### config.mk
export PLATFORM = ihp-sg13g2
export DESIGN_NAME = ramp_adc_sequencer
export DESIGN_NICKNAME = d
export VERILOG_FILES = /design/src/rtl/ramp_adc_sequencer.sv
export SDC_FILE = /design/constraint.sdc
export NUM_CORES = 1
export LEC_CHECK = 0
export ABC_AREA = 1
export BUFFER_PORTS_ARGS = -buffer_cell sg13g2_buf_4
export CAP_MARGIN = 20
export CORE_MARGIN = 20
export CORE_UTILIZATION = 45
export CTS_CLUSTER_SIZE = 8
export DETAILED_ROUTE_END_ITERATION = 8
export HOLD_SLACK_MARGIN = 0.03
export MAX_ROUTING_LAYER = Metal4
export PLACE_DENSITY = 0.77
export SYNTH_ARGS = -nofsm -noshare
export SYNTH_HDL_FRONTEND = slang
export SYNTH_SLANG_ARGS = --single-unit
### constraint.sdc
create_clock -name clk -period 3.1 [get_ports clk]
set_clock_uncertainty 0.1 [all_clocks]
set_input_delay 0.31 -clock clk [delete_from_list [all_inputs] [get_ports clk]]
set_output_delay 0.31 -clock clk [all_outputs]
set_load 0.05 [all_outputs]
### src/rtl/ramp_adc_sequencer.sv
// Single-slope ramp ADC sequencer: scans enabled channels, times the comparator
// edge against a local counter and hands back one tagged code per channel.
module ramp_adc_sequencer #(
  parameter int unsigned WIDTH  = 8,
  parameter int unsigned NCH    = 4,
  parameter int unsigned CH_W   = 2,
  parameter int unsigned SETTLE = 4
) (
  input  logic             clk,
  input  logic             rst,
  input  logic             start,
  input  logic [NCH-1:0]   chan_mask,
  input  logic             continuous,
  input  logic             comp_out,
  output logic             ramp_rst,
  output logic             ramp_en,
  output logic [CH_W-1:0]  ch_sel,
  output logic             busy,
  output logic             res_valid,
  input  logic             res_ready,
  output logic [WIDTH-1:0] res_data,
  output logic [CH_W-1:0]  res_ch,
  output logic             res_ovf
);

  localparam int unsigned SW = (SETTLE > 1) ? $clog2(SETTLE) : 1;
  localparam logic [WIDTH-1:0] FullScale = '1;
  localparam logic [SW-1:0] SettleLast = SW'(SETTLE - 1);

  typedef enum logic [2:0] {StIdle, StSelect, StRamp, StHold, StNext} state_e;

  state_e           state_q, state_d;
  logic [NCH-1:0]   mask_q, mask_d;
  logic [CH_W-1:0]  ch_q, ch_d;
  logic [SW-1:0]    settle_q, settle_d;
  logic [WIDTH-1:0] cnt_q, cnt_d;
  logic             comp_q, comp_d;
  logic [WIDTH-1:0] data_q, data_d;
  logic [CH_W-1:0]  rch_q, rch_d;
  logic             ovf_q, ovf_d;
  logic             ramp_rst_q, ramp_en_q, busy_q, valid_q;

  logic             low_found, nxt_found;
  logic [CH_W-1:0]  low_idx, nxt_idx;

  // Lowest set bit of the live mask, and next enabled channel above the current one.
  always_comb begin
    low_found = 1'b0;
    low_idx   = '0;
    nxt_found = 1'b0;
    nxt_idx   = '0;
    for (int i = 0; i < NCH; i++) begin
      if (!low_found && chan_mask[i]) begin
        low_found = 1'b1;
        low_idx   = CH_W'(i);
      end
      if (!nxt_found && mask_q[i] && (i > int'(ch_q))) begin
        nxt_found = 1'b1;
        nxt_idx   = CH_W'(i);
      end
    end
  end

  // Next-state logic for the scan FSM and its datapath.
  always_comb begin
    state_d  = state_q;
    mask_d   = mask_q;
    ch_d     = ch_q;
    settle_d = settle_q;
    cnt_d    = cnt_q;
    comp_d   = comp_q;
    data_d   = data_q;
    rch_d    = rch_q;
    ovf_d    = ovf_q;
    unique case (state_q)
      StIdle: begin
        if (start && low_found) begin
          mask_d   = chan_mask;
          ch_d     = low_idx;
          settle_d = '0;
          state_d  = StSelect;
        end
      end
      StSelect: begin
        cnt_d  = '0;
        comp_d = 1'b0;
        if (settle_q == SettleLast) begin
          state_d = StRamp;
        end else begin
          settle_d = settle_q + 1'b1;
        end
      end
      StRamp: begin
        comp_d = comp_out;
        if (comp_out && !comp_q) begin
          // An edge on the full-scale count still counts as a valid code.
          data_d  = cnt_q;
          ovf_d   = 1'b0;
          rch_d   = ch_q;
          state_d = StHold;
        end else if (cnt_q == FullScale) begin
          data_d  = FullScale;
          ovf_d   = 1'b1;
          rch_d   = ch_q;
          state_d = StHold;
        end else begin
          cnt_d = cnt_q + 1'b1;
        end
      end
      StHold: begin
        // res_valid is high for the whole of HOLD, so ready alone completes it.
        if (res_ready) begin
          state_d = StNext;
        end
      end
      StNext: begin
        if (nxt_found) begin
          ch_d     = nxt_idx;
          settle_d = '0;
          state_d  = StSelect;
        end else if (continuous && low_found) begin
          mask_d   = chan_mask;
          ch_d     = low_idx;
          settle_d = '0;
          state_d  = StSelect;
        end else begin
          state_d = StIdle;
        end
      end
      default: state_d = StIdle;
    endcase
  end

  // State and registered outputs, decoded from the next state.
  always_ff @(posedge clk) begin
    if (rst) begin
      state_q    <= StIdle;
      mask_q     <= '0;
      ch_q       <= '0;
      settle_q   <= '0;
      cnt_q      <= '0;
      comp_q     <= 1'b0;
      data_q     <= '0;
      rch_q      <= '0;
      ovf_q      <= 1'b0;
      ramp_rst_q <= 1'b1;
      ramp_en_q  <= 1'b0;
      busy_q     <= 1'b0;
      valid_q    <= 1'b0;
    end else begin
      state_q    <= state_d;
      mask_q     <= mask_d;
      ch_q       <= ch_d;
      settle_q   <= settle_d;
      cnt_q      <= cnt_d;
      comp_q     <= comp_d;
      data_q     <= data_d;
      rch_q      <= rch_d;
      ovf_q      <= ovf_d;
      ramp_rst_q <= (state_d != StRamp);
      ramp_en_q  <= (state_d == StRamp);
      busy_q     <= (state_d != StIdle);
      valid_q    <= (state_d == StHold);
    end
  end

  assign ramp_rst  = ramp_rst_q;
  assign ramp_en   = ramp_en_q;
  assign ch_sel    = ch_q;
  assign busy      = busy_q;
  assign res_valid = valid_q;
  assign res_data  = data_q;
  assign res_ch    = rch_q;
  assign res_ovf   = ovf_q;

endmodule

# ---- Word-level counts from Yosys, hierarchy flattened
# Cells that the tools add are included.
dict set report totals {
  wordCells 106
  out_inout_bits 17
  ramBits 0
  memories 0
  ff_bits 35
  latch_bits 0
  rom_bits 0
}
dict set report op_classes {
  eq_ne 16
  n_bitwise 0
  n_mux 44
  reduce_logical 28
  shifts 0
  div_mod_pow 0
  n_lt_le_gt_ge 3
  n_mul 0
  n_addsub 2
}
# cell count
set ops {}
lappend ops {{2-to-1 mux 8 bit} 4}
lappend ops {{2-to-1 mux 2 bit} 13}
lappend ops {{one-hot mux 8 bit (2 select lines)} 1}
lappend ops {{2-to-1 mux 3 bit} 5}
lappend ops {{one-hot mux 3 bit (5 select lines)} 1}
lappend ops {{2-to-1 mux 1 bit} 13}
lappend ops {{== test 3 x 2 -> 1 bit (second input constant)} 4}
lappend ops {{2-to-1 mux 4 bit} 3}
lappend ops {{!= test 2 bit (second input constant)} 6}
lappend ops {{logical AND 1 bit} 11}
lappend ops {{adder 8 x 1 -> 8 bit (second input constant)} 1}
lappend ops {{== test 8 bit (second input constant)} 1}
lappend ops {{one-hot mux 4 bit (2 select lines)} 1}
lappend ops {{AND reduction 4 bit} 2}
lappend ops {{zero test 1 bit} 6}
lappend ops {{one-hot mux 2 bit (3 select lines)} 1}
lappend ops {{AND reduction 3 bit} 2}
lappend ops {{nonzero test 2 bit} 3}
lappend ops {{nonzero test 3 bit} 2}
lappend ops {{greater-than comparator 2 bit (first input constant)} 2}
lappend ops {{one-hot mux 2 bit (2 select lines)} 1}
lappend ops {{== test 3 x 1 -> 1 bit (second input constant)} 1}
lappend ops {{== test 3 bit (second input constant)} 1}
lappend ops {{zero test 3 bit} 1}
lappend ops {{7 further kinds} 7}

# ---- Logic depth before layout (Yosys ltp)
# Gate-level depths: netlist (run 1).
dict set report logic_depth {
  word_depth 15
  depth_mapped 11
  ltp_nobuf 11
}

# ---- Least setup slack after synthesis (run 1)
# Ideal clock, no wire load.
dict set report synth_path {
  path_type {register to register}
  from {register ch_q[1], in the netlist ch_sel[1]}
  to {register ramp_rst_q, in the netlist ramp_rst}
  t_required_ps 2882
  stages_incl_launch_ff 12
  synth_period_minus_slack_ps 1290
  n_path_buf 0
  path_slack_ps 1810
  t_arrival_ps 1072
  setup_time_ps 118
  cell_sequence {dfrbpq_1 inv_1 nand2_1 nand3_1 nand2_1 nor2b_1 nand2b_1 nand2b_2 nor2b_1 nand2_1 nor2b_1 inv_1}
}
dict set report synth_via {
  elab_chain_cells 14
  word_cells_on_any_way 16
  cone_classes {order compare (3); eq/ne (1); mux (5); reduce/logical (7)}
}
# element line_no
set synth_rtl {}
lappend synth_rtl {{start: declaration} 34} ;# logic [CH_W-1:0] ch_q, ch_d;
lappend synth_rtl {{start signal: assignment} 153} ;# ch_q <= ch_d;
lappend synth_rtl {{greater-than comparator 1 x 2 -> 1 bit} 57} ;# if (!nxt_found && mask_q[i] && (i > int'(ch_q))) begin
lappend synth_rtl {{logical AND 1 bit} 57}
lappend synth_rtl {{2-to-1 mux 1 bit} 57}
lappend synth_rtl {{zero test 1 bit} 57}
lappend synth_rtl {{logical AND 1 bit (2 in series)} 57}
lappend synth_rtl {{2-to-1 mux 1 bit} 57}
lappend synth_rtl {{zero test 1 bit} 57}
lappend synth_rtl {{logical AND 1 bit (2 in series)} 57}
lappend synth_rtl {{2-to-1 mux 1 bit (*)} 57}
lappend synth_rtl {{2-to-1 mux 1 bit (*)} 117} ;# if (nxt_found) begin
lappend synth_rtl {{one-hot mux 3 bit (5 select lines) (*)} 75} ;# unique case (state_q)
lappend synth_rtl {{!= test 3 x 2 -> 1 bit (*)} 160} ;# ramp_rst_q <= (state_d != StRamp);
lappend synth_rtl {{end signal: assignment} 160}
lappend synth_rtl {{end: declaration} 41} ;# logic ramp_rst_q, ramp_en_q, busy_q, valid_q;
# Every way passes the cells marked *; elsewhere a longest branch is shown, timed or not.
# A chain may end at the register's enable or synchronous reset.

# ---- Worst setup path after layout (run 1)
dict set report layout_path {
  from {register cnt_q[0]}
  to {register data_q[2], in the netlist res_data[2]}
}
dict set report layout_via {
  elab_chain_cells 3
}
# element line_no
set layout_rtl {}
lappend layout_rtl {{start: declaration} 36} ;# logic [WIDTH-1:0] cnt_q, cnt_d;
lappend layout_rtl {{start signal: assignment} 155} ;# cnt_q <= cnt_d;
lappend layout_rtl {{== test 8 bit} 101} ;# end else if (cnt_q == FullScale) begin
lappend layout_rtl {{nonzero test 2 bit (no line)} -}
lappend layout_rtl {{AND reduction 2 bit (no line)} -}
lappend layout_rtl {{end signal: assignment} 157} ;# data_q <= data_d;
lappend layout_rtl {{end: declaration} 38} ;# logic [WIDTH-1:0] data_q, data_d;
# No other way between the ends.

==> metrics.md, run 1 <==
| Metric | Value |
|---|---|
| Global-route congestion overflow total | 0 |
| Peak supply drop | 1.60 mV |
| Number of flip-flops and latches in the synthesized netlist | 34 |
| Class of the worst hold path | input pin to register |
| Average wire per standard cell | 17.2 µm |
| Slowest-stage cell, CP | dfrbpq_1 |
| Metal3 WL post-DR | 2.12 mm |
| Die Footprint | 15200 µm² |
| # Max-Cap Violations | 0 |
| Clock edge transition at the registers on the reported setup and hold paths | 0.04 ns |
| Category of the worst setup path launch point | register |
| Endpoints failing setup | 0 |
| CTS buffer count | 9 |
| Tapcell count | 0 |
| Number of diodes | 0 |
| Fin area | 3890 µm² |
| Max-fanout violation count | 0 |
| Vias post-DR | 1438 |
| Slowest cell delay on critical path | 0.22 ns |
| Clock latency at the later pin of the worst-skew pair | 0.22 ns |
| Max Transition Viols Final | 0 |
| Highest fanout seen on the critical path | 6 |
| Post-Synthesis Cells | 212 |
| DP Worst Slack | 1.48 ns |
| Final sum of negative setup slack | 0 ns |
| Worst Setup Slack, final | 1.45 ns |
| Metal2 routed wirelength after detailed routing | 2.78 mm |
| Yosys warning count | 1 |
| Wire length of the first global-routing pass | 8.41 mm |
| Relative slew margins | 0.888 |
| Die Height | 123 µm |
| Worst slew pin tran | 0.281 ns |
| Iteration-0 DRC Markers | 35 |
| # port buffers | 26 |
| RSZ-0062 raised after global routing | false |
| Number of instances resized during post-cts repair | 0 |
| Leakage power of the design | 180 nW |
| Commonest cells after routing, fill and taps aside | inv_1, buf_4, dfrbpq_1, tiehi, nand2_1 |
| Sequential cell area fraction in the yosys report | 0.536 |
| Combined global-route utilization of all metal layers | 0.0687 |
| Crit path required time | 3.10 ns |
| Net count of the finished layout | 294 |
| Vias in the first global route | 1493 |
| WL Metal4 | 65 µm |
| Cell Area, Placed | 3720 µm² |
| Setup Fix Bufs, Post-CTS | 0 |
| Clock tree from TritonCTS | done |
| CTS Hold Buffers Added | 0 |
| Rows | 21 |
| Fillcell total | 377 |
| Library cell appearing most often on the critical path | buf_1 |
| Post-synthesis area per instance | 14.7 µm² |
| Most common cell after layout, fill and taps aside | inv_1 |
| Post-synthesis instance area | 3110 µm² |
| Number of top-level pins | 27 |
| Number of distinct library cells after synthesis | 25 |
| Antenna violations before repair | 0 |
| Routability cong. | 0.607 |
| Endpoint type of the worst setup path | register |
| Maximum count of clock buffers along a single path | 2 |
| Final period utilization | 0.532 |
| Outcome | finished clean |
| Vias per Instance | 4.99 |
| Number of hold-slack violations in the final timing report | 0 |
| Critical path, cell by cell | nand3_1 -> nor3_2 -> nand4_1 -> nand2_1 -> nand2_2 -> buf_1 -> inv_2 -> buf_1 -> o21ai_1 -> nor2_1 |
| Cell Pwr Density | 227 nW/µm² |
| Final critical path time including I/O delays and setup | 1.65 ns |
| Critical Setup Path Class | register to register |
| Crit path DAT | 1.65 ns |
| Routed Wire Length | 4.97 mm |
| DRC | 0 |
| Final antenna-violating net count | 0 |
| Width of the die | 123 µm |
| 1st-pass router iterations | 4 |
| Maximum number of pins on one net before global-route repair | 9 |
| Placeable Area | 6550 µm² |
| Area delta synth->final | 25.0% |
| Maximum frequency from static timing analysis | 607 MHz |
| Ratio of cells with drive above 1 in the final layout | 0.139 |
| Effective utilization at floorplan | 0.474 |
| CTS Root Cell | buf_4 |
| DP HPWL | 4.02 mm |
| H-tree level count | 3 |
| CTS sink count | 34 |
cell families (layout without fill, tap and decap cells):
| family | Yosys count | after routing | share of synthesized area |
|---|---|---|---|
| and+or+nand+nor | 97 | 97 | 0.257 |
| AOI/OAI and AO/OA | 42 | 42 | 0.124 |
| buffers and inverters | 36 | 79 | 0.0712 |
| DFF | 34 | 34 | 0.536 |
| xor gates and xnor gates | 2 | 2 | 0.00934 |
| other | 1 | 34 | 0.00234 |
metrics by stage:
stage	cells	utilization	power (mW)	hold slack, ns
after floorplan	245	-	0.653	0.166
after global placement	273	0.568	0.673	0.182
after detailed placement	273	0.568	0.674	0.184
after CTS	288	0.593	0.889	0.135
after global routing	288	0.593	0.917	0.124
final	288	0.593	0.883	0.140
critical path: cells and delay by family, from the launching register on:
kind	cells	cell delay [ns]
buf+inv	3	0.38
simple gates	6	0.75
flops	1	0.22
compound gates	1	0.08
layer usage:
| layer | vias to the layer above | track usage | share of wire |
|---|---|---|---|
| Metal2 | 593 | 0.130 | 0.56 |
| Metal3 | 16 | 0.0741 | 0.43 |
| Metal1 | 829 | - | - |
| Metal5 | - | - | 0 |
| Metal4 | 0 | 0 | 0.013 |
path summary, 6_finish.rpt:
path                                start           to  slack, ns  cells after the start
worst min-delay path            res_ready   state_q[2]       0.14                      3
worst max-delay path             cnt_q[0]  res_data[2]       1.45                     10
worst max register to register   cnt_q[0]  res_data[2]       1.45                     10
worst min register to register  res_ch[1]    res_ch[1]       0.19                      2
registers in the layout, summed over array words and instances, names as in the netlist:
register / cells
res_ovf: 1
res_valid: 1
busy: 1
cnt_q: 8
state_q: 3
mask_q: 3
res_data: 8
ramp_rst: 1
res_ch: 2
ch_sel: 2
comp_q: 1
settle_q: 2
ramp_en: 1
cell type report:
cell class | instances | area [µm²] | share of cell area
tie cells | 34 | 247 | 0.0635
clock buffers | 9 | 131 | 0.0336
flip-flops and latches | 34 | 1670 | 0.429
multi-input cells | 141 | 1210 | 0.312
clock inverters | 6 | 32.7 | 0.00840
repair buffers | 32 | 421 | 0.108
inverters | 32 | 176 | 0.0453
report_power, final:
part / internal (mW) / total [mW] / switching, mW
logic: 0.0216 / 0.0588 / 0.0372
registers: 0.604 / 0.608 / 0.00487
clock network: 0.112 / 0.216 / 0.104
total: 0.737 / 0.883 / 0.146
Yosys cell counts, drive strengths merged:
| library cell | instances | area [µm²] |
|---|---|---|
| and3 | 1 | 12.7 |
| nand4 | 1 | 10.9 |
| nand2 | 35 | 261 |
| and2 | 1 | 9.07 |
| buf | 4 | 45.4 |
| nor2b | 4 | 36.3 |
| xnor2 | 1 | 14.5 |
| inv | 32 | 176 |
| nor4 | 1 | 10.9 |
| nand2b | 3 | 32.7 |
| a21oi | 20 | 181 |
| a22oi | 2 | 21.7 |
| nand3b | 1 | 12.7 |
| xor2 | 1 | 14.5 |
| o21ai | 20 | 181 |
| tiehi | 1 | 7.26 |
| nand3 | 12 | 109 |
| dfrbpq | 34 | 1670 |
| nor3 | 12 | 116 |
| nor2 | 26 | 189 |
Power figures use the tool's default switching activity.
==> run 2, diff against run 1 <==
--- a/config.mk
+++ b/config.mk
@@ -5,7 +5,7 @@
 export SDC_FILE = /design/constraint.sdc
 export NUM_CORES = 1
 export LEC_CHECK = 0
-export ABC_AREA = 1
+export ABC_AREA = 0
 export BUFFER_PORTS_ARGS = -buffer_cell sg13g2_buf_4
 export CAP_MARGIN = 20
 export CORE_MARGIN = 20
@@ -14,7 +14,7 @@
 export DETAILED_ROUTE_END_ITERATION = 8
 export HOLD_SLACK_MARGIN = 0.03
 export MAX_ROUTING_LAYER = Metal4
-export PLACE_DENSITY = 0.77
+export PLACE_DENSITY = 0.76
 export SYNTH_ARGS = -nofsm -noshare
 export SYNTH_HDL_FRONTEND = slang
 export SYNTH_SLANG_ARGS = --single-unit
==> constraint.sdc (replaced) <==
create_clock -name clk -period 1.55 [get_ports clk]
set_clock_uncertainty 0.1 [all_clocks]
set_input_delay 0.155 -clock clk [delete_from_list [all_inputs] [get_ports clk]]
set_output_delay 0.155 -clock clk [all_outputs]
set_load 0.05 [all_outputs]
==> run 2 against run 1 <==
Non-clock buffer count rose by 9. Worst hold slack got worse by 0.025 ns. Count of clock-buffer cells in the layout did not move. Maximum frequency rose by 16%. Sequential power rose by 100%. Wire length rose by 9.3%. Flip-flop and latch count did not move. Register-to-register slack got worse by 1.3 ns. Critical path depth fell by 5. Largest cell class unchanged.
==> metrics.md, run 2 <==
| Metric | Value |
|---|---|
| Outcome | finished clean |
| DRC | 0 |
| Routed Wire Length | 5.43 mm |
| Vias post-DR | 1544 |
| Clock latency at the later pin of the worst-skew pair | 0.22 ns |
| Ys flop type | dfrbpq_1 |
| Maximum frequency from static timing analysis | 702 MHz |
| CTS sink count | 34 |
| Clock edge transition at the registers on the reported setup and hold paths | 0.04 ns |
| Post-synth top cells | dfrbpq_1, inv_1, nor2_1 |
| Ratio of cells with drive above 1 in the final layout | 0.140 |
| Yosys warning count | 1 |
| Number of hold-slack violations in the final timing report | 0 |
| Cell Area, Placed | 3840 µm² |
| # Max-Cap Violations | 0 |
| CTS buffer count | 9 |
| Fin area | 4080 µm² |
| Final antenna-violating net count | 0 |
| H-tree level count | 3 |
| Iteration-0 DRC Markers | 101 |
| Wire length of the first global-routing pass | 9.22 mm |
| Combined global-route utilization of all metal layers | 0.0731 |
| DP HPWL | 4.34 mm |
| Maximum count of clock buffers along a single path | 2 |
| Number of diodes | 0 |
| Number of distinct library cells after synthesis | 29 |
| Net count of the finished layout | 285 |
| Antenna violations before repair | 0 |
| Final period utilization | 0.918 |
| Crit path DAT | 1.40 ns |
| # port buffers | 26 |
| RSZ-0062 raised after global routing | false |
| Highest fanout seen on the critical path | 8 |
| Placeable Area | 6670 µm² |
| Routability cong. | 0.622 |
| Critical Setup Path Class | register to register |
| Max-fanout violation count | 0 |
| Post-synthesis instance area | 3220 µm² |
| Leading cell type by number of instances after synthesis | dfrbpq_1 |
| Clock tree from TritonCTS | done |
| Peak supply drop | 2.36 mV |
| Area delta synth->final | 26.8% |
| Commonest cells after routing, fill and taps aside | buf_4, dfrbpq_1, tiehi |
| Most common cell after layout, fill and taps aside | buf_4 |
| Tapcell count | 0 |
| Average wire per standard cell | 19.5 µm |
| Post-synthesis cell type with the largest combined area | dfrbpq_1 |
| Number of top-level pins | 27 |
| Cell Pwr Density | 437 nW/µm² |
| Global-route congestion overflow total | 0 |
| Worst slew pin tran | 0.213 ns |
| Die Height | 125 µm |
| Hold Crit Depth | 4 |
| Overall power | 1.78 mW |
| Crit path required time | 1.52 ns |
| Die Footprint | 15500 µm² |
| Number of flip-flops and latches in the synthesized netlist | 34 |
| Number of cells on the worst reg-to-reg path | 5 |
| Final worst hold slack | 0.115 ns |
| Post-Synthesis Cells | 199 |
| Width of the die | 125 µm |
| Final sum of negative setup slack | 0 ns |
| Category of the worst setup path launch point | register |
| Class of the worst hold path | input pin to register |
| Final critical path time including I/O delays and setup | 1.42 ns |
| 1st-pass router iterations | 4 |
| Rows | 21 |
| Post-synthesis area per instance | 16.2 µm² |
| Effective utilization at floorplan | 0.482 |
| Max Transition Viols Final | 0 |
| Vias per Instance | 5.53 |
| Endpoint type of the worst setup path | register |
| Maximum number of pins on one net before global-route repair | 9 |
| Relative slew margins | 0.915 |
| Sequential cell area fraction in the yosys report | 0.518 |
| Vias in the first global route | 1594 |
| Leakage power of the design | 180 nW |
| Setup Fix Bufs, Post-CTS | 0 |
| Area contributors post-synth | dfrbpq_1, a221oi_1, o21ai_1 |
| CTS Root Cell | buf_4 |
| Area fraction of the dominant cell type after synthesis | 0.518 |
| Endpoints failing setup | 0 |
[run 2: layout make-up]
type | count | area (µm²)
Clock inverter | 6 | 32.7
Multi-Input combinational cell | 132 | 1340
Clock buffer | 9 | 131
Timing Repair Buffer | 41 | 541
Tie cell | 34 | 247
Sequential cell | 34 | 1670
Fill cell | 366 | 2590
Inverter | 23 | 125
[run 2: layer usage]
layer	vias up	routed length [µm]	global-route usage
Metal5	-	0	-
Metal4	0	107	0
Metal3	22	2290	0.0781
Metal2	683	3030	0.140
Metal1	839	-	-
[run 2: logic make-up after synthesis]
kind of cell              after synthesis  share of synthesized area
AOI/OAI and AO/OA                      42                      0.142
xor gates and xnor gates                2                    0.00902
buffers and inverters                  32                     0.0671
DFF                                    34                      0.518
muxes                                   4                     0.0226
other                                   1                    0.00226
and+or+nand+nor                        84                      0.239
[run 2: power by group]
part	switching (mW)	internal, mW
Combinational	0.0767	0.0580
Sequential	0.0126	1.21
Clock	0.206	0.224
[run 2: final timing paths]
| check | slack [ns] | startpoint | to |
|---|---|---|---|
| worst max-delay path | 0.13 | cnt_q[0] | res_data[7] |
| worst min-delay path | 0.11 | chan_mask[0] | ch_sel[0] |
| worst max register to register | 0.13 | cnt_q[0] | res_data[7] |
| worst min register to register | 0.21 | res_data[5] | res_data[5] |
[run 2: worst max-delay path, cell delays in order, from the launching register on]
cell and delay (ns):
dfrbpq_1 0.23, and4_1 0.26, nand4_1 0.17, a21o_1 0.24
buf_1 0.14, a221oi_1 0.14
[run 2: timing repair]
| item | CTS | global route |
|---|---|---|
| gates resized for setup | 0 | 1 |
| hold endpoints to repair | 5 | 0 |
| setup endpoints to repair | 0 | 1 |
| hold buffers | 4 | 0 |
[run 2: through the flow]
step                 util  setup WS (ns)  std cells
CTS                 0.610         0.0412        279
detailed placement  0.576          0.123        260
finish              0.612          0.126        279
global route        0.612        0.00467        279
floorplan               -          0.193        232
global placement    0.576          0.169        260
